This design was run with modified .lib files in place of the original ASAP7 PDK's. Gate delays, capacitances and power were changed (see the excerpt below), so these are not the results of the original ASAP7. The PDK's .lef, .gds and wire RC files are unchanged.

==> src/rtl/fir_stream_ctrl_if.sv <==
// Stream handshake bundle for fir_stream_ctrl.
// Sample in (valid/ready/data) and result out (valid/ready/data).
interface fir_stream_ctrl_if #(
  parameter int DATA_W = 8,
  parameter int OUT_W  = 9
);
  logic              in_valid;
  logic              in_ready;
  logic [DATA_W-1:0] in_data;
  logic              out_valid;
  logic              out_ready;
  logic [OUT_W-1:0]  out_data;

  modport master (
    output in_valid, in_data, out_ready,
    input  in_ready, out_valid, out_data
  );

  modport slave (
    input  in_valid, in_data, out_ready,
    output in_ready, out_valid, out_data
  );
endinterface

==> src/rtl/fir_stream_ctrl.sv <==
// Valid/ready sequencer for a single-enable FIR with zero-flush.
// Ports: clk, rst (sync, high), s (stream if), flush/flush_done,
//   busy, fir_en/fir_data_in/fir_data_out to the FIR.
// Option: FIR_STREAM_CTRL_TAIL_EN emits the convolution tail on flush.
module fir_stream_ctrl #(
  parameter int DATA_W   = 8,
  parameter int OUT_W    = 9,
  parameter int NUM_TAPS = 4,
  parameter int LATENCY  = 3
) (
  input  logic              clk,
  input  logic              rst,
  fir_stream_ctrl_if.slave  s,
  input  logic              flush,
  output logic              flush_done,
  output logic              busy,
  output logic              fir_en,
  output logic [DATA_W-1:0] fir_data_in,
  input  logic [OUT_W-1:0]  fir_data_out
);

  localparam int F  = NUM_TAPS + LATENCY - 1;
  localparam int CW = $clog2(F + 1);

  typedef enum logic {RUN, FLUSH} state_t;

  state_t             state, state_nxt;
  logic [LATENCY-1:0] vld_pipe, vld_nxt;
  logic [LATENCY:0]   vld_ext;
  logic [CW-1:0]      flush_cnt, cnt_nxt;
  logic               done_nxt;
  logic               slot_free;
  logic               rdy;
  logic               ins_bit;
  logic               tail_bit;

`ifdef FIR_STREAM_CTRL_TAIL_EN
  // First NUM_TAPS-1 flush advances carry the tail.
  assign tail_bit = (flush_cnt > CW'(LATENCY));
`else
  assign tail_bit = 1'b0;
`endif

  assign s.out_valid = vld_pipe[LATENCY-1];
  assign s.out_data  = fir_data_out;
  assign s.in_ready  = rdy;
  assign slot_free   = !s.out_valid || s.out_ready;
  assign busy        = (state == FLUSH) || (|vld_pipe);

  always_comb begin
    state_nxt   = state;
    cnt_nxt     = flush_cnt;
    done_nxt    = 1'b0;
    rdy         = 1'b0;
    fir_en      = 1'b0;
    fir_data_in = '0;
    ins_bit     = 1'b0;
    unique case (1'b1)
      (state == RUN): begin
        rdy         = slot_free && !flush;
        fir_en      = s.in_valid && rdy;
        fir_data_in = s.in_data;
        ins_bit     = 1'b1;
        if (flush) begin
          state_nxt = FLUSH;
          cnt_nxt   = CW'(F);
        end
      end
      (state == FLUSH): begin
        fir_en  = slot_free;
        ins_bit = tail_bit;
        if (fir_en) begin
          cnt_nxt = flush_cnt - 1'b1;
          if (flush_cnt == CW'(1)) begin
            state_nxt = RUN;
            done_nxt  = 1'b1;
          end
        end
      end
      default: state_nxt = RUN;
    endcase
    // Slots move with the FIR; a consumed result
    // with no advance leaves an empty output slot.
    vld_ext = {vld_pipe, ins_bit};
    vld_nxt = vld_pipe;
    if (fir_en)
      vld_nxt = vld_ext[LATENCY-1:0];
    else if (s.out_valid && s.out_ready)
      vld_nxt[LATENCY-1] = 1'b0;
  end

  always_ff @(posedge clk) begin
    if (rst) begin
      state      <= RUN;
      vld_pipe   <= '0;
      flush_cnt  <= '0;
      flush_done <= 1'b0;
    end else begin
      state      <= state_nxt;
      vld_pipe   <= vld_nxt;
      flush_cnt  <= cnt_nxt;
      flush_done <= done_nxt;
    end
  end

endmodule
==> src/flat_wrapper.sv <==
// flat-port wrapper written by rule: the top's interface ports become plain ports
module fir_stream_ctrl_flat 
#(
  parameter int DATA_W   = 8,
  parameter int OUT_W    = 9,
  parameter int NUM_TAPS = 4,
  parameter int LATENCY  = 3
)
  (clk, rst, flush, flush_done, busy, fir_en, fir_data_in, fir_data_out, s_in_valid, s_in_data, s_out_ready, s_in_ready, s_out_valid, s_out_data);
  fir_stream_ctrl_if #(.DATA_W(DATA_W), .OUT_W(OUT_W)) s_i ();
  input  logic clk;
  input  logic rst;
  input  logic flush;
  output logic flush_done;
  output logic busy;
  output logic fir_en;
  output logic [DATA_W-1:0] fir_data_in;
  input  logic [OUT_W-1:0] fir_data_out;
  input wire logic [$bits(s_i.in_valid)-1:0] s_in_valid;
  input wire logic [$bits(s_i.in_data)-1:0] s_in_data;
  input wire logic [$bits(s_i.out_ready)-1:0] s_out_ready;
  output wire logic [$bits(s_i.in_ready)-1:0] s_in_ready;
  output wire logic [$bits(s_i.out_valid)-1:0] s_out_valid;
  output wire logic [$bits(s_i.out_data)-1:0] s_out_data;
  assign s_i.in_valid = s_in_valid;
  assign s_i.in_data = s_in_data;
  assign s_i.out_ready = s_out_ready;
  assign s_in_ready = s_i.in_ready;
  assign s_out_valid = s_i.out_valid;
  assign s_out_data = s_i.out_data;
  fir_stream_ctrl #(.DATA_W(DATA_W), .OUT_W(OUT_W), .NUM_TAPS(NUM_TAPS), .LATENCY(LATENCY)) u_core (.clk(clk), .rst(rst), .s(s_i), .flush(flush), .flush_done(flush_done), .busy(busy), .fir_en(fir_en), .fir_data_in(fir_data_in), .fir_data_out(fir_data_out));
endmodule
==> config.mk <==
export PLATFORM = asap7
export DESIGN_NAME = fir_stream_ctrl_flat
export DESIGN_NICKNAME = d
export VERILOG_FILES = /design/src/rtl/fir_stream_ctrl_if.sv /design/src/rtl/fir_stream_ctrl.sv /design/src/flat_wrapper.sv
export SDC_FILE = /design/constraint.sdc
export NUM_CORES = 1
export LEC_CHECK = 0
export ABC_AREA = 0
export BUFFER_PORTS_ARGS = -buffer_cell BUFx2_ASAP7_75t_R
export CORE_MARGIN = 1.5
export CORE_UTILIZATION = 43
export CORNER = TC
export CTS_BUF_LIST = BUFx4_ASAP7_75t_R BUFx8_ASAP7_75t_R
export DETAILED_ROUTE_END_ITERATION = 10
export PLACE_DENSITY = 0.82
export SYNTH_ARGS = -nofsm -noshare
export SYNTH_HDL_FRONTEND = slang
export SYNTH_SLANG_ARGS = --single-unit
export TC_NLDM_LIB_FILES = /design/modified/asap7sc7p5t_AO_RVT_TT_nldm_211120.lib /design/modified/asap7sc7p5t_INVBUF_RVT_TT_nldm_220122.lib /design/modified/asap7sc7p5t_OA_RVT_TT_nldm_211120.lib /design/modified/asap7sc7p5t_SIMPLE_RVT_TT_nldm_211120.lib /design/modified/asap7sc7p5t_SEQ_RVT_TT_nldm_220123.lib
==> constraint.sdc <==
# times in ps, capacitances in fF
create_clock -name clk -period 370 [get_ports clk]
set_input_delay 55.5 -clock clk [delete_from_list [all_inputs] [get_ports clk]]
set_output_delay 55.5 -clock clk [all_outputs]
set_load 10 [all_outputs]
==> asap7_excerpts/config.mk <==
# Excerpt of asap7/config.mk
# A value set with ?= is a default, which the design's own settings replace.
export DONT_USE_CELLS          = *x1p*_ASAP7* *xp*_ASAP7*
export DONT_USE_CELLS          += SDF* ICG*
export PLACE_DENSITY ?= 0.60
export MIN_ROUTING_LAYER       ?= M2
export MIN_CLK_ROUTING_LAYER   ?= M4
export MAX_ROUTING_LAYER       ?= M7
==> asap7_excerpts/tech.lef <==
# Excerpt of asap7/lef/asap7_tech_1x_201209.lef
LAYER M2
  TYPE ROUTING ;
  DIRECTION HORIZONTAL ;
  WIDTH 0.018 ;
  PITCH 0.045 0.036 ;
END M2
LAYER M3
  TYPE ROUTING ;
  DIRECTION VERTICAL ;
  PITCH 0.036 ;
  WIDTH 0.018 ;
END M3
LAYER M4
  TYPE ROUTING ;
  DIRECTION HORIZONTAL ;
  PITCH 0.048 ;
  WIDTH 0.024 ;
END M4
LAYER M5
  TYPE ROUTING ;
  DIRECTION VERTICAL ;
  PITCH 0.048 ;
  WIDTH 0.024 ;
END M5
LAYER M6
  TYPE ROUTING ;
  DIRECTION HORIZONTAL ;
  PITCH 0.064 ;
  WIDTH 0.032 ;
END M6
LAYER M7
  TYPE ROUTING ;
  DIRECTION VERTICAL ;
  PITCH 0.064 ;
  WIDTH 0.032 ;
  TYPE ROUTING ;
  DIRECTION VERTICAL ;
END M7
# Excerpt of asap7/lef/asap7sc7p5t_28_R_1x_220121a.lef
SITE asap7sc7p5t
  CLASS CORE ;
  SIZE 0.054 BY 0.270 ;
END asap7sc7p5t
==> asap7_excerpts/setRC.tcl <==
# Excerpt of asap7/setRC.tcl
# Resistance in kohm and capacitance in fF, per um of wire. Final timing uses extracted values instead.
set_layer_rc -layer M2 -resistance 4.62311E-02 -capacitance 1.84542E-01
set_layer_rc -layer M3 -resistance 3.63251E-02 -capacitance 1.53955E-01
set_layer_rc -layer M4 -resistance 2.03083E-02 -capacitance 1.89434E-01
set_layer_rc -layer M5 -resistance 1.93005E-02 -capacitance 1.71593E-01
set_layer_rc -layer M6 -resistance 1.18619E-02 -capacitance 1.76146E-01
set_layer_rc -layer M7 -resistance 1.25311E-02 -capacitance 1.47030E-01
set_wire_rc -signal -resistance 3.23151E-02 -capacitance 1.73323E-01
set_wire_rc -clock -resistance 5.13971E-02 -capacitance 1.44549E-01
==> asap7_excerpts/modified/cells.lib <==
/* Modified .lib (not the original ASAP7 values) */
/* Excerpt of the modified library that the flow read. Cells: for some kinds of gate, the type with
   the most instances after synthesis of run 1. It also covers part of the worst setup path after
   synthesis of run 1. Delay tables are given for some arcs of that path, cut to the rows and
   columns near its slews and loads. The other tables are samples, cut to their first index points.
   All files have the units and conditions of the first. Other cells, attributes and tables are
   omitted. */
/* /design/modified/asap7sc7p5t_AO_RVT_TT_nldm_211120.lib (modified) */
library (asap7sc7p5t_AO_RVT_TT_nldm_211120) {
  delay_model : table_lookup;
  capacitive_load_unit (1,ff);
  leakage_power_unit : "1pW";
  time_unit : "1ps";
  voltage_unit : "1V";
  nom_voltage : 0.7;
  lu_table_template (delay_template_7x7_x1) {
    variable_1 : input_net_transition;
    variable_2 : total_output_net_capacitance;
  }
  cell (AOI211x1_ASAP7_75t_R) {
    area : 0.17496;
    leakage_power () {
      value : 118.627;
    }
    pin (Y) {
      direction : output;
      function : "(!A1 * !B * !C) + (!A2 * !B * !C)";
      max_capacitance : 46.08;
      timing () {
        related_pin : "A1";
        timing_sense : negative_unate;
        timing_type : combinational;
        cell_rise (delay_template_7x7_x1) {
          index_1 ("5, 10, 20");
          index_2 ("0.72, 1.44, 2.88");
          values ( \
            "18.2006, 23.9495, 35.3835", \
            "19.9857, 25.7501, 37.2045", \
            "22.9549, 28.7892, 40.2566" \
          );
        }
      }
    }
    pin (A1) {
      direction : input;
      capacitance : 0.58316;
    }
    pin (A2) {
      direction : input;
      capacitance : 0.642591;
    }
    pin (B) {
      direction : input;
      capacitance : 0.625277;
    }
    pin (C) {
      direction : input;
      capacitance : 0.684575;
    }
  }
}
/* /design/modified/asap7sc7p5t_INVBUF_RVT_TT_nldm_220122.lib (modified) */
library (asap7sc7p5t_INVBUF_RVT_TT_nldm_211120) {
  lu_table_template (delay_template_7x7_x1) {
    variable_1 : input_net_transition;
    variable_2 : total_output_net_capacitance;
  }
  power_lut_template (power_template_7x7_x1) {
    variable_1 : input_transition_time;
    variable_2 : total_output_net_capacitance;
  }
  cell (BUFx2_ASAP7_75t_R) {
    area : 0.0729;
    leakage_power () {
      value : 201.91;
    }
    pin (Y) {
      direction : output;
      function : "A";
      max_capacitance : 92.16;
      timing () {
        related_pin : "A";
        timing_sense : positive_unate;
        timing_type : combinational;
        cell_rise (delay_template_7x7_x1) {
          index_1 ("20, 40");
          index_2 ("2.88, 5.76");
          values ( \
            "42.6101, 52.6636", \
            "51.8368, 61.9952" \
          );
        }
      }
      internal_power () {
        related_pin : "A";
        rise_power (power_template_7x7_x1) {
          index_1 ("5, 10");
          index_2 ("1.44, 2.88");
          values ( \
            "0.180745, 0.189388", \
            "0.176954, 0.18488" \
          );
        }
      }
    }
    pin (A) {
      direction : input;
      capacitance : 0.406052;
    }
  }
  cell (INVx1_ASAP7_75t_R) {
    area : 0.04374;
    leakage_power () {
      value : 77.7614;
    }
    pin (Y) {
      direction : output;
      function : "!A";
      max_capacitance : 46.08;
      timing () {
        related_pin : "A";
        timing_sense : negative_unate;
        timing_type : combinational;
        cell_fall (delay_template_7x7_x1) {
          index_1 ("5, 10, 20, 40");
          index_2 ("5.76, 11.52");
          values ( \
            "37.2233, 68.2967", \
            "40.0877, 70.9833", \
            "45.977, 77.0223", \
            "58.1813, 89.0673" \
          );
        }
      }
    }
    pin (A) {
      direction : input;
      capacitance : 0.663323;
    }
  }
}
/* /design/modified/asap7sc7p5t_OA_RVT_TT_nldm_211120.lib (modified) */
library (asap7sc7p5t_OA_RVT_TT_nldm_211120) {
  lu_table_template (delay_template_7x7_x1) {
    variable_1 : input_net_transition;
    variable_2 : total_output_net_capacitance;
  }
  cell (OA21x2_ASAP7_75t_R) {
    area : 0.10206;
    leakage_power () {
      value : 296.963;
    }
    pin (Y) {
      direction : output;
      function : "(A1 * B) + (A2 * B)";
      max_capacitance : 92.16;
      timing () {
        related_pin : "A1";
        timing_sense : positive_unate;
        timing_type : combinational;
        cell_rise (delay_template_7x7_x1) {
          index_1 ("5, 10, 20");
          index_2 ("1.44, 2.88");
          values ( \
            "35.9697, 42.2587", \
            "38.5632, 44.848", \
            "44.2083, 50.3976" \
          );
        }
      }
    }
    pin (A1) {
      direction : input;
      capacitance : 0.532497;
    }
    pin (A2) {
      direction : input;
      capacitance : 0.561495;
    }
    pin (B) {
      direction : input;
      capacitance : 0.549748;
    }
  }
}
/* /design/modified/asap7sc7p5t_SIMPLE_RVT_TT_nldm_211120.lib (modified) */
library (asap7sc7p5t_SIMPLE_RVT_TT_nldm_211120) {
  lu_table_template (delay_template_7x7_x1) {
    variable_1 : input_net_transition;
    variable_2 : total_output_net_capacitance;
  }
  power_lut_template (power_template_7x7_x1) {
    variable_1 : input_transition_time;
    variable_2 : total_output_net_capacitance;
  }
  cell (AND2x2_ASAP7_75t_R) {
    area : 0.08748;
    leakage_power () {
      value : 254.636;
    }
    pin (Y) {
      direction : output;
      function : "(A * B)";
      max_capacitance : 92.16;
      internal_power () {
        related_pin : "B";
        rise_power (power_template_7x7_x1) {
          index_1 ("5, 10, 20");
          index_2 ("1.44, 2.88, 5.76");
          values ( \
            "0.14358, 0.15008, 0.156736", \
            "0.140806, 0.147235, 0.154044", \
            "0.135811, 0.139542, 0.145479" \
          );
        }
      }
    }
    pin (A) {
      direction : input;
      capacitance : 0.386661;
    }
    pin (B) {
      direction : input;
      capacitance : 0.421058;
    }
  }
  cell (AND4x2_ASAP7_75t_R) {
    area : 0.11664;
    pin (Y) {
      direction : output;
      function : "(A * B * C * D)";
      max_capacitance : 92.16;
      timing () {
        related_pin : "A";
        timing_sense : positive_unate;
        timing_type : combinational;
        cell_rise (delay_template_7x7_x1) {
          index_1 ("20, 40");
          index_2 ("1.44, 2.88, 5.76");
          values ( \
            "51.2414, 57.9342, 68.7405", \
            "59.5385, 66.1712, 76.9493" \
          );
        }
      }
    }
    pin (A) {
      direction : input;
      capacitance : 0.475282;
    }
    pin (B) {
      direction : input;
      capacitance : 0.440924;
    }
    pin (C) {
      direction : input;
      capacitance : 0.438946;
    }
    pin (D) {
      direction : input;
      capacitance : 0.452653;
    }
  }
  cell (NAND2x1_ASAP7_75t_R) {
    area : 0.08748;
    leakage_power () {
      value : 105.833;
    }
    pin (Y) {
      direction : output;
      function : "(!A) + (!B)";
      max_capacitance : 46.08;
      timing () {
        related_pin : "A";
        timing_sense : negative_unate;
        timing_type : combinational;
        cell_rise (delay_template_7x7_x1) {
          index_1 ("5, 10");
          index_2 ("0.72, 1.44, 2.88");
          values ( \
            "19.1976, 24.6814, 35.3772", \
            "22.3711, 28.0349, 38.695" \
          );
        }
      }
    }
    pin (A) {
      direction : input;
      capacitance : 0.792146;
    }
    pin (B) {
      direction : input;
      capacitance : 0.792265;
    }
  }
  cell (NOR2x1_ASAP7_75t_R) {
    area : 0.08748;
    leakage_power () {
      value : 124.735;
    }
    pin (Y) {
      direction : output;
      function : "(!A * !B)";
      max_capacitance : 46.08;
      timing () {
        related_pin : "A";
        timing_sense : negative_unate;
        timing_type : combinational;
        cell_rise (delay_template_7x7_x1) {
          index_1 ("5, 10");
          index_2 ("0.72, 1.44, 2.88");
          values ( \
            "11.5852, 15.0874, 21.9867", \
            "13.4621, 16.9919, 23.9271" \
          );
        }
      }
    }
    pin (A) {
      direction : input;
      capacitance : 0.981333;
    }
    pin (B) {
      direction : input;
      capacitance : 0.996836;
    }
  }
  cell (OR3x1_ASAP7_75t_R) {
    area : 0.08748;
    leakage_power () {
      value : 155.095;
    }
    pin (Y) {
      direction : output;
      function : "(A) + (B) + (C)";
      max_capacitance : 46.08;
      timing () {
        related_pin : "A";
        timing_sense : positive_unate;
        timing_type : combinational;
        cell_rise (delay_template_7x7_x1) {
          index_1 ("5, 10");
          index_2 ("0.72, 1.44");
          values ( \
            "13.9699, 17.1832", \
            "15.7294, 18.9366" \
          );
        }
      }
    }
    pin (A) {
      direction : input;
      capacitance : 0.514613;
    }
    pin (B) {
      direction : input;
      capacitance : 0.481164;
    }
    pin (C) {
      direction : input;
      capacitance : 0.481413;
    }
  }
  cell (XNOR2x2_ASAP7_75t_R) {
    area : 0.16038;
    leakage_power () {
      value : 475.439;
    }
    pin (Y) {
      direction : output;
      function : "(A * B) + (!A * !B)";
      max_capacitance : 92.16;
      timing () {
        related_pin : "A";
        timing_sense : positive_unate;
        timing_type : combinational;
        when : "B";
        cell_rise (delay_template_7x7_x1) {
          index_1 ("5, 10");
          index_2 ("1.44, 2.88");
          values ( \
            "42.6772, 49.8796", \
            "44.9274, 52.1289" \
          );
        }
      }
    }
    pin (A) {
      direction : input;
      capacitance : 0.797577;
    }
    pin (B) {
      direction : input;
      capacitance : 0.771085;
    }
  }
}
/* /design/modified/asap7sc7p5t_SEQ_RVT_TT_nldm_220123.lib (modified) */
library (asap7sc7p5t_SEQ_RVT_TT_nldm_220123) {
  lu_table_template (delay_template_7x7) {
    variable_1 : input_net_transition;
    variable_2 : total_output_net_capacitance;
  }
  power_lut_template (passive_power_template_7x1) {
    variable_1 : input_transition_time;
  }
  cell (DFFHQNx1_ASAP7_75t_R) {
    area : 0.2916;
    leakage_power () {
      value : 491.637;
    }
    pin (QN) {
      direction : output;
      function : "IQN";
      max_capacitance : 46.08;
      timing () {
        related_pin : "CLK";
        timing_sense : non_unate;
        timing_type : rising_edge;
        cell_rise (delay_template_7x7) {
          index_1 ("5, 10");
          index_2 ("0.72, 1.44, 2.88");
          values ( \
            "82.5187, 91.095, 105.063", \
            "85.5559, 94.1419, 108.113" \
          );
        }
      }
    }
    pin (CLK) {
      direction : input;
      capacitance : 0.474736;
      internal_power () {
        when : "(!D * !QN)";
        fall_power (passive_power_template_7x1) {
          index_1 ("5, 10, 20");
          values ( \
            "0.487761, 0.484844, 0.47983" \
          );
        }
      }
    }
    pin (D) {
      direction : input;
      capacitance : 0.558822;
    }
    ff (IQN,IQNN) {
      clocked_on : "CLK";
      next_state : "!D";
    }
  }
}
Results with the modified .lib:
### Word level (Yosys, flattened, before mapping)

Cells that the tools add are included.

* add/subtract/negate cells: 1
* multiply operators: 0
* divide/modulo/power cells: 0
* order comparisons: 0
* eq/ne operators: 3
* shift-type cells: 0
* mux-type cells: 14
* bitwise operators: 2
* reduce and logical (&&, ||, !) cells: 11

Operators with widths (count)
* two-way mux 1 bit: 8
* two-way mux 8 bit: 1
* two-way mux 3 bit: 2
* case mux 3 bit (2 select lines): 1
* OR reduction 3 bit: 2
* != test 2 bit (second input constant): 2
* case mux 1 bit (2 select lines): 2
* equality test 3 x 1 -> 1 bit (second input constant): 1
* logical AND 1 bit: 3
* subtractor 3 x 1 -> 3 bit (second input constant): 1
* logical NOT 1 bit: 2
* logical OR 1 bit: 2
* NOT 1 bit: 2
* AND reduction 2 bit: 1
* nonzero test 2 bit: 1

* flip-flop bits (word level): 8
* bits in latches: 0
* RAM bits: 0
* memory bits (read-only): 0
* output and inout port bits: 22
* logic and storage cells: 36
* memories: 0

### Logic depth before layout (Yosys ltp)

Gate-level depths: netlist of run 1.

* depth in word-level cells: 6
* gate-level depth with buffers: 5
* mapped depth without buffers: 4

### Worst setup path before layout of run 1

OpenSTA, ideal clock, no wires.

* path type: reg-to-output
* start: register u_core.state
* end: output busy
* arrival time: 302.3 ps
* data required time: 314.5 ps
* setup slack: 12.2 ps
* stages on the path, launching flop included: 5
* path buffers: 2
* cell sequence: DFFHQNx1 -> BUFx8 -> BUFx2 -> AND4x2 -> INVx1

* cells in the longest elaborated chain, start to end: 1

RTL lines
* from (decl): line fir_stream_ctrl.sv:27 `state_t state, state_nxt;`
* from (signal assigned): line fir_stream_ctrl.sv:99 `state <= state_nxt;`
* logical OR 1 bit: line fir_stream_ctrl.sv:48 `assign busy = (state == FLUSH) || (|vld_pipe);`
* to (decl): line flat_wrapper.sv:15 `output logic busy;`

Every way passes these cells.

### Final worst setup path of run 1

* start: register u_core.state
* end: output fir_en

* cells in the longest elaborated chain, start to end: 2

RTL lines
* NOT 1 bit (no line)
* case mux 1 bit (2 select lines) (*): line fir_stream_ctrl.sv:58 `unique case (1'b1)`
* to (decl): line flat_wrapper.sv:16 `output logic fir_en;`

Every way passes the cells marked *; elsewhere a longest branch is shown, timed or not.

### The excerpt's cells in the synthesized netlist of run 1

Instances and area
* BUFx2: count 12, total area 0.875 µm²
* INVx1: count 9, total area 0.394 µm²
* DFFHQNx1: count 8, total area 2.333 µm²
* AND2x2: count 8, total area 0.700 µm²
* NOR2x1: count 4, total area 0.350 µm²
* OA21x2: count 3, total area 0.306 µm²
* AOI211x1: count 2, total area 0.350 µm²
* OR3x1: count 2, total area 0.175 µm²
* XNOR2x2: count 1, total area 0.160 µm²
* AND4x2: count 1, total area 0.117 µm²
* NAND2x1: count 1, total area 0.087 µm²
* types not in the excerpt (12): count 15, total area 1.954 µm²
* all cells: count 66, total area 7.800 µm²

### Slew, load and delay along the worst setup path after synthesis of run 1

OpenSTA, ideal clock, no wires.

* path type: reg-to-output
* launch clock arrival: 0.0 ps

Arcs
* DFFHQNx1: arc CLK to QN, edge in and out rise to rise, input transition 0.0 ps, load capacitance 0.65 fF, cell delay 78.6 ps
* BUFx8: arc A to Y, edge in and out rise to rise, input transition 30.3 ps, load capacitance 4.62 fF, cell delay 51.1 ps
* BUFx2: arc A to Y, edge in and out rise to rise, input transition 21.5 ps, load capacitance 4.36 fF, cell delay 48.5 ps
* AND4x2: arc A to Y, edge in and out rise to rise, input transition 38.6 ps, load capacitance 0.66 fF, cell delay 55.4 ps
* INVx1: arc A to Y, edge in and out rise to fall, input transition 19.7 ps, load capacitance 10.00 fF, cell delay 68.6 ps

* arrival time: 302.3 ps
* data required time: 314.5 ps
* setup slack: 12.2 ps

Results with the modified .lib:
==> summary.md, run 1 <==
| Metric | Value |
|---|---|
| I/O Pins | `between 40 and 50` |
| CP Capture Type | `primary output` |
| Die width | `a little over 7 um` |
| DRT Pass-1 Iters | `1` |
| DR vias | `just under 600` |
| Layout Nets | `~110` |
| Syn avg cell area | `around 0.12 um2` |
| Fill cells | `77` |
| DIE HEIGHT | `7.259 um` |
| Layout Skew | `about 1.8 ps` |
| Ant. Diodes | `0` |
| Post-route cell area | `about 12 um2` |
| Grt ovf | `0` |
| Critical path arrival | `around 340 ps` |
| Initial core utilization | `between 40 and 50%` |
| Required @ worst endpoint | `315 ps` |
| Skew-Pair Late Insertion Delay | `80 ps` |
| Yosys top cell by area | `DFFHQNx1` |
| RSZ-0062 raised after global routing | `true` |
| HP Class | `input port to register` |
| CTS tree | `built` |
| Relative slew margins | `73.35%` |
| Ys Warns | `1` |
| Placeable Area | `around 17 um2` |
| Post-DP HPWL | `roughly 130 um` |
| Crit Path Category | `register to primary output` |
| DR vias/cell | `~5.3` |
| Synth Register Bits | `8` |
| Worst-path fanout max | `5` |
| Gpl congestion | `0.4812` |
| Final setup viols | `11` |
| Power density over the cells | `~7600 nW/um2` |
| Final Max Slew Viols | `0` |
| Hold WS | `roughly 9 ps` |
| DRC | `0` |
| VDD IR-drop max | `0.002052 V` |
| Die area | `between 50 and 60 um2` |
| Yosys cell types | `23` |
| 1st-iter DRT viols | `0` |
| Crit path launch type | `register` |
| ANT nets after route | `0` |
| Sequential-to-total area share from yosys stat | `29.91%` |
| Vias in the first global route | `531` |
| P&R area growth vs syn | `57.58%` |
| First-pass GRT wire length | `about 260 um` |
| Post-synthesis cell count | `66` |
| Final WS setup | `-21.89 ps` |
| Root buffer cell | `BUFx4` |
| Final WL | `around 170 um` |
| Rows | `15` |
| Synth area leaders | `DFFHQNx1, BUFx2, AND2x2` |
| GRT Total Usage | `between 3 and 4%` |
| Final hold vios | `0` |
| Mapped cell area | `slightly below 8 um2` |
| Total CTS buffers | `3` |
| Worst slew pin tran | `between 80 and 90 ps` |
| Hold-fix buffers, CTS | `0` |
| TritonCTS sink count | `8` |
| Leak | `19.67 nW` |
| Commonest cells post-synth | `BUFx2, INVx1, AND2x2, DFFHQNx1, NOR2x1` |
| Largest net degree at the start of global routing | `10` |
| Status | `finished with violations` |
| Clock Pin Slew Worst Setup and Hold Paths | `21 ps` |
| Synthesized Nets | `between 80 and 90` |
| Failing checks | `negative setup slack` |
| Most numerous cell in the Yosys netlist | `BUFx2` |
| Max capacitance violation total | `0` |
| Ys flop type | `DFFHQNx1` |
| Async SR Flop Fraction | `0%` |
| Placed cells | `107` |
| Port Buf Inserts | `25` |
| Fin crit period | `about 390 ps` |
| H-tree depth | `1` |
| Power Total | `about 0.000094 W` |
| Post-Layout Cell Count | `112` |
| Fin crit share | `105.9%` |
| Wirelength per Cell | `approximately 1.6 um` |
| Peak Freq | `about 2600 MHz` |
| Max Root-Sink Buffers | `2` |
| Placed Area | `between 9 and 10 um2` |
| Synth top area share | `around 30%` |
| Fraction of layout instances using a drive strength above 1 | `between 60 and 70%` |
[through the flow]
step | setup WS, ps | TNS, ps | utilization (%)
floorplan | 12.25 | 0 | -
global placement | 53.34 | 0 | 54.87
detailed placement | 50.11 | 0 | 54.87
CTS | -21.00 | -195.0 | 65.04
global route | -29.76 | -299.5 | 72.05
finish | -21.89 | -208.2 | 72.05
[sequential cells by signal, indices dropped and copies added (netlist names)]
signal and cells:
u_core.flush_cnt 3, u_core.flush_done 1, u_core.state 1, u_core.vld_pipe 3
[worst paths after layout]
path	from	endpoint	slack (ps)	cells after the start
max	u_core.state	fir_en	-22	3
min	rst	u_core.flush_cnt[2]	9	2
max reg2reg	u_core.state	u_core.flush_cnt[2]	49	4
min reg2reg	u_core.vld_pipe[0]	u_core.vld_pipe[1]	112	1
[where the power goes]
group | total [W] | switching [W] | internal (W) | leakage, nW
combinational | 0.0000450 | 0.0000218 | 0.0000232 | 15.3
clock | 0.0000232 | 0.00000820 | 0.0000150 | 0.530
sequential | 0.0000256 | 0.00000173 | 0.0000239 | 3.85
total | 0.0000939 | 0.0000318 | 0.0000621 | 19.7
[per-layer routing]
layer | track usage [%] | wire length, um | up-vias
M6 | 0.2503 | 0 | 0
M3 | 6.196 | 63 | 52
M5 | 2.228 | 11 | 4
M2 | 8.530 | 69 | 278
M4 | 2.839 | 30 | 23
M1 | - | - | 233
M7 | 0 | 0 | -
[worst max-delay path, cell delays in order, from the launching register on]
cell and delay [ps]:
DFFHQNx1 123, OA21x2 67, NOR2x2 22, BUFx12f 44
[area by class of cell]
type / instances / area [um2] / area share (%)
multi-input combinational: 33 / 4.112 / 33.45
timing repair buffer: 29 / 4.257 / 34.64
sequential: 8 / 2.333 / 18.98
clock buffer: 3 / 0.3062 / 2.491
tap: 30 / 0.8748 / 7.117
inverter: 9 / 0.4082 / 3.321
[timing repair]
| action | in CTS | in global routing |
|---|---|---|
| pin swaps | 3 | 7 |
| setup buffers | 1 | 1 |
| gates cloned | 0 | 0 |
| setup endpoints to repair | 11 | 11 |
| hold endpoints to repair | 0 | 0 |
| gates resized for setup | 39 | 12 |
[layout by cell type (no fill, tap or decap), types with 2 or more instances in the layout]
cell type | synthesis | routed
AND2x4 | 0 | 8
AOI211x1 | 2 | 2
BUFx12f | 0 | 9
BUFx2 | 12 | 14
BUFx4 | 0 | 3
BUFx6f | 2 | 6
DFFHQNx1 | 8 | 8
INVx1 | 9 | 8
NOR2x1 | 4 | 4
NOR2x2 | 2 | 2
OA211x2 | 2 | 2
OA21x2 | 3 | 3
OR3x1 | 2 | 2
[kinds of logic after synthesis]
family	Yosys count	share of synthesized area (%)
xor+xnor	1	2.056
flops	8	29.91
simple gates	21	27.10
compound gates	11	17.57
buf+inv	25	23.36
No activity file was read; power rests on OpenSTA's default activity.
==> run 2, diff against run 1 <==
--- a/config.mk
+++ b/config.mk
@@ -8,11 +8,11 @@
 export ABC_AREA = 0
 export BUFFER_PORTS_ARGS = -buffer_cell BUFx2_ASAP7_75t_R
 export CORE_MARGIN = 1.5
-export CORE_UTILIZATION = 43
+export CORE_UTILIZATION = 41
 export CORNER = TC
-export CTS_BUF_LIST = BUFx4_ASAP7_75t_R BUFx8_ASAP7_75t_R
+export CTS_BUF_LIST = BUFx4_ASAP7_75t_R BUFx8_ASAP7_75t_R BUFx16f_ASAP7_75t_R
 export DETAILED_ROUTE_END_ITERATION = 10
-export PLACE_DENSITY = 0.82
+export PLACE_DENSITY = 0.79
 export SYNTH_ARGS = -nofsm -noshare
 export SYNTH_HDL_FRONTEND = slang
 export SYNTH_SLANG_ARGS = --single-unit
Results with the modified .lib:
==> summary.md, run 2 (synthesis gave the netlist of run 1 again) <==
| Metric | Value |
|---|---|
| HP Class | `input port to register` |
| H-tree depth | `1` |
| Critical path arrival | `about 340 ps` |
| DR vias | `roughly 570` |
| Final WS setup | `-21.01 ps` |
| Fin crit period | `391.0 ps` |
| First-pass GRT wire length | `between 200 and 300 um` |
| WL M2 | `71 um` |
| FF-to-FF End | `u_core.flush_cnt[2]` |
| R2R Setup Slk | `just over 6 ps` |
| Final setup viols | `11` |
| DR vias/cell | `5.162` |
| Crit path buf inv count | `1` |
| Worst slew pin tran | `between 80 and 90 ps` |
| Grt ovf | `0` |
| CP Capture Type | `primary output` |
| Skew-Pair Late Insertion Delay | `79 ps` |
| Reg2reg start | `u_core.state` |
| Clock Pin Slew Worst Setup and Hold Paths | `between 20 and 25 ps` |
| Worst-path fanout max | `5` |
| Hold-fix buffers, CTS | `0` |
| Die area | `~54 um2` |
| Slowest cell delay on critical path | `between 100 and 150 ps` |
| Failing checks | `negative setup slack` |
| Post-layout util | `69.08%` |
| Layout Nets | `105` |
| Ant. Diodes | `0` |
| Most frequent cells in the layout | `BUFx2, BUFx12f, INVx1, AND2x4, DFFHQNx1` |
| Top Registers | `u_core.flush_cnt (3), u_core.vld_pipe (3)` |
| Relative slew margins | `about three quarters` |
| Hold path start | `rst` |
| Largest net degree at the start of global routing | `10` |
| Initial core utilization | `between 40% and 50%` |
| ANT nets after route | `0` |
| GRT Total Usage | `~4.1%` |
| Worst path cell trace | `OA21x2 -> NOR2x2 -> BUFx12f` |
| Port Buf Inserts | `25` |
| Max capacitance violation total | `0` |
| Status | `finished with violations` |
| Rows | `15` |
| Placeable Area | `between 15 and 20 um2` |
| Vias in the first global route | `541` |
| CP max-delay cell | `DFFHQNx1` |
| Final hold vios | `0` |
| Post-Route Setup TNS | `-161.0 ps` |
| Fill cells | `75` |
| Total CTS buffers | `3` |
| TritonCTS sink count | `8` |
| Crit path launch type | `register` |
| 1st-iter DRT viols | `3` |
| P&R area growth vs syn | `54.96%` |
| Worst hold path depth | `2` |
| RSZ-0062 raised after global routing | `true` |
| Leak | `roughly 19 nW` |
| Power density over the cells | `~7600 nW/um2` |
| Fin crit share | `105.7%` |
| Final WL | `roughly 180 um` |
| DIE HEIGHT | `roughly 7.4 um` |
| Final Max Slew Viols | `0` |
| Crit path launch | `u_core.state` |
| Hold Path Sink | `u_core.flush_cnt[2]` |
| Gpl congestion | `0.4675` |
| Crit Path Category | `register to primary output` |
| Max Root-Sink Buffers | `2` |
| DR WL M4 | `~25 um` |
| CTS tree | `built` |
| Required @ worst endpoint | `around 310 ps` |
| I/O Pins | `44` |
| Commonest non-fill, non-tap cell in the layout | `BUFx2` |
| VDD IR-drop max | `around 0.0022 V` |
| Power Total | `roughly 0.00009 W` |
| Post-DP HPWL | `around 130 um` |
| DRT Pass-1 Iters | `3` |
| Wirelength per Cell | `1.586 um` |
| Layout Skew | `between 2 and 2.5 ps` |
| M3 wire len | `72 um` |
| Reg2reg path depth | `5` |
| Root buffer cell | `BUFx4` |
| Peak Freq | `2558 MHz` |
| CP top delay family | `flip-flops` |
| DRC | `0` |
| Die width | `about 7.4 um` |
| Fraction of layout instances using a drive strength above 1 | `61.73%` |
-- run 2: changes by cell type in the layout (fill, tap and decap cells not counted) --
cell / before / now
BUFx6f: 6 / 4
BUFx3: 0 / 1
-- run 2: power breakdown --
group	switching, W	internal, W
logic	0.0000217	0.0000220
clock network	0.00000792	0.0000150
registers	0.00000172	0.0000239
-- run 2: area by class of cell --
cell class | count | area, um2 | share of cell area, %
Inverter | 9 | 0.4082 | 3.378
Tap cell | 30 | 0.8748 | 7.238
Multi-Input combinational cell | 33 | 4.112 | 34.02
Timing Repair Buffer | 28 | 4.053 | 33.53
Sequential cell | 8 | 2.333 | 19.30
Clock buffer | 3 | 0.3062 | 2.533
-- run 2: how the worst max path moves through the flow --
stage | to | slack [ps] | cells past startpoint
2_1_floorplan | busy | 12 | 4
3_3_place_gp | fir_data_in[5] | 55 | 3
3_5_place_dp | fir_data_in[6] | 52 | 3
4_1_cts | fir_en | -20 | 3
5_1_grt | fir_data_in[2] | -27 | 3
6_report | fir_en | -21 | 3
-- run 2: metal layers --
metal  GRT usage [%]  share of wire [%]  vias to the layer above
M4             2.894                 14                       25
M2             8.403                 40                      272
M3             7.069                 41                       45
M6                 0                  0                        0
M7                 0                  0                        -
M1                 -                  -                      231
M5             1.635                3.4                        0
-- run 2: worst reg2reg max path, delay by kind of cell, from the launching register on --
family | cells | stage delay, ps
XOR/XNOR | 1 | 54
AO/OA/AOI/OAI | 1 | 19
flip-flops | 1 | 119
AND/OR/NAND/NOR | 1 | 44
buffers and inverters | 2 | 106
-- run 2: timing repair --
item / in CTS / in global routing
pin swaps: 7 / 5
cloned: 1 / 0
setup buffers: 1 / 0
setup endpoints to repair: 11 / 12
hold endpoints to repair: 0 / 0
gates resized for setup: 48 / 4
-- run 2: through the flow --
step | hold WS, ps | setup WS [ps] | area [um2] | instances
floorplan | 85.87 | 12.25 | 7.800 | 66
global placement | 97.82 | 54.67 | 9.215 | 106
detailed placement | 97.88 | 51.89 | 9.215 | 106
CTS | 7.554 | -20.36 | 11.74 | 111
global route | 8.730 | -26.94 | 12.09 | 111
finish | 7.799 | -21.01 | 12.09 | 111
==> run 3, diff against run 2 <==
--- a/config.mk
+++ b/config.mk
@@ -6,13 +6,12 @@
 export NUM_CORES = 1
 export LEC_CHECK = 0
 export ABC_AREA = 0
-export BUFFER_PORTS_ARGS = -buffer_cell BUFx2_ASAP7_75t_R
 export CORE_MARGIN = 1.5
-export CORE_UTILIZATION = 41
+export CORE_UTILIZATION = 45
 export CORNER = TC
 export CTS_BUF_LIST = BUFx4_ASAP7_75t_R BUFx8_ASAP7_75t_R BUFx16f_ASAP7_75t_R
 export DETAILED_ROUTE_END_ITERATION = 10
-export PLACE_DENSITY = 0.79
+export DONT_BUFFER_PORTS = 1
 export SYNTH_ARGS = -nofsm -noshare
 export SYNTH_HDL_FRONTEND = slang
 export SYNTH_SLANG_ARGS = --single-unit
Results with the modified .lib:
==> summary.md, run 3 (synthesis gave the netlist of run 1 again) <==
| Metric | Value |
|---|---|
| Status | `finished with violations` |
| Failing checks | `negative hold slack, negative setup slack` |
| 1st-iter DRT viols | `1` |
| CP endpoint | `busy` |
| I/O Pins | `44` |
| Layout Skew | `1.598 ps` |
| Max capacitance violation total | `0` |
| ANT nets after route | `0` |
| Post-DP HPWL | `118.8 um` |
| P&R area growth vs syn | `20.00%` |
| DR vias | `between 500 and 600` |
| Hold WS | `-0.6014 ps` |
| Clock Pin Slew Worst Setup and Hold Paths | `22 ps` |
| Crit path buf inv count | `3` |
| CP top delay family | `buffers and inverters` |
| Crit path launch | `u_core.state` |
| First-pass GRT wire length | `~230 um` |
| Top sig layer | `M5` |
| Final WS setup | `-10.37 ps` |
| Placeable Area | `between 15 and 20 um2` |
| Grt ovf | `0` |
| Initial core utilization | `50.28%` |
| Gpl congestion | `0.4814` |
| Fraction of layout instances using a drive strength above 1 | `around half` |
| Layout Nets | `88` |
| DIE HEIGHT | `7.163 um` |
| R2R Setup Slk | `around 32 ps` |
| Placed cells | `roughly 80` |
| Slowest cell delay on critical path | `~95 ps` |
| Root buffer cell | `BUFx4` |
| Wirelength per Cell | `1.696 um` |
| Fill cells | `85` |
| Critical path arrival | `about 320 ps` |
| FF-to-FF End | `u_core.flush_cnt[2]` |
| Final WL | `around 160 um` |
| CTS tree | `built` |
| Crit Path Category | `register to primary output` |
| Fin crit period | `approximately 380 ps` |
| Reg2reg path depth | `5` |
| Hold path start | `s_in_valid` |
| Most used cell, CP | `BUFx6f` |
| HP Class | `input port to register` |
| Total CTS buffers | `3` |
| Vias in the first global route | `approximately 500` |
| Die area | `51.31 um2` |
| RSZ-0062 raised after global routing | `true` |
| Final setup viols | `3` |
| Largest net degree at the start of global routing | `8` |
| Peak Freq | `between 2000 and 3000 MHz` |
| DRC | `0` |
| Post-Layout Cell Count | `92` |
| Max Root-Sink Buffers | `2` |
| Required @ worst endpoint | `around 310 ps` |
| Fin crit share | `102.8%` |
| H-tree depth | `1` |
| Worst-path fanout max | `6` |
| Port Buf Inserts | `0` |
| Most frequent cells in the layout | `INVx1, AND2x4, BUFx6f, DFFHQNx1, NOR2x1` |
| Worst path depth | `4` |
| Skew-Pair Late Insertion Delay | `79 ps` |
| Top Registers | `u_core.flush_cnt (3), u_core.vld_pipe (3)` |
| Worst slew pin tran | `168.3 ps` |
| WL M2 | `approximately 50 um` |
| Power density over the cells | `roughly 8600 nW/um2` |
| DR vias/cell | `~5.6` |
| Rows | `14` |
| Reg2reg start | `u_core.vld_pipe[2]` |
| DR WL M4 | `24 um` |
| Final hold vios | `1` |
| VDD IR-drop max | `0.002172 V` |
| CP Capture Type | `primary output` |
| GRT Total Usage | `between 3 and 4%` |
| Post-layout util | `between 60% and 70%` |
| Placed Area | `about 7.6 um2` |
| Relative slew margins | `47.42%` |
| CP max-delay cell | `DFFHQNx1` |
| Crit path launch type | `register` |
| Post-route cell area | `9.360 um2` |
| Final Max Slew Viols | `0` |
| Worst path cell trace | `BUFx6f -> AND4x2 -> INVx2 -> BUFx6f` |
| Die width | `~7 um` |
| M3 wire len | `between 50 and 60 um` |
| DRT Pass-1 Iters | `2` |
| Ant. Diodes | `0` |
| Leak | `13.72 nW` |
| TritonCTS sink count | `8` |
[run 3: changes by cell type in the layout (fill, tap and decap cells not counted)]
cell     delta
BUFx12f     -9
BUFx3       -1
BUFx6f      +4
BUFx2      -11
[run 3: worst min-delay path by stage]
stage | end | slack [ps] | cells after the start
after floorplan | u_core.vld_pipe[0] | 86 | 3
after global placement | u_core.flush_cnt[2] | 46 | 1
after detailed placement | u_core.flush_cnt[2] | 47 | 1
after CTS | u_core.vld_pipe[0] | 0.2 | 3
after global routing | u_core.state | 0.7 | 1
final | u_core.vld_pipe[0] | -0.6 | 3
[run 3: area by class of cell]
cell class                 count  area [um2]  share of cell area, %
multi-input combinational     33       4.112                  43.93
sequential                     8       2.333                  24.92
timing repair buffer          11       1.385                  14.80
tap                           28      0.8165                  8.723
inverter                       9      0.4082                  4.361
clock buffer                   3      0.3062                  3.271
[run 3: timing repair]
item | in CTS | in global routing
endpoints found under the setup margin | 3 | 12
gates resized for setup | 1 | 8
setup buffers | 5 | 0
pin swaps | 1 | 1
endpoints found under the hold margin | 6 | 0
hold buffers | 3 | 0
[run 3: where the power goes]
part           internal (W)  switching (W)  total (W)  leakage (nW)
clock             0.0000150     0.00000840  0.0000234         0.530
combinational     0.0000120      0.0000195  0.0000315          9.34
sequential        0.0000239     0.00000140  0.0000253          3.85
total             0.0000509      0.0000293  0.0000802          13.7
[run 3: worst register-to-register path, stage delays in order (launching register included)]
cell      delay (ps)
DFFHQNx1         117
NOR2x2            36
BUFx6f            45
OR4x2             48
XNOR2x2           52
AOI21x1           19
[run 3: per-layer routing]
metal	vias up	global-route usage, %
M1	197	-
M2	243	6.590
M3	40	5.382
M4	39	3.383
M5	0	3.694
M6	0	0
M7	-	0
[run 3: metrics by stage]
| stage | power (W) | setup WS [ps] | TNS (ps) |
|---|---|---|---|
| after detailed placement | 0.00005250 | 52.53 | 0 |
| after global placement | 0.00005250 | 58.04 | 0 |
| final | 0.00008019 | -10.37 | -17.77 |
| after floorplan | 0.00005959 | 12.25 | 0 |
| after CTS | 0.00007879 | -10.89 | -20.35 |
| after global routing | 0.00008222 | -17.46 | -51.58 |
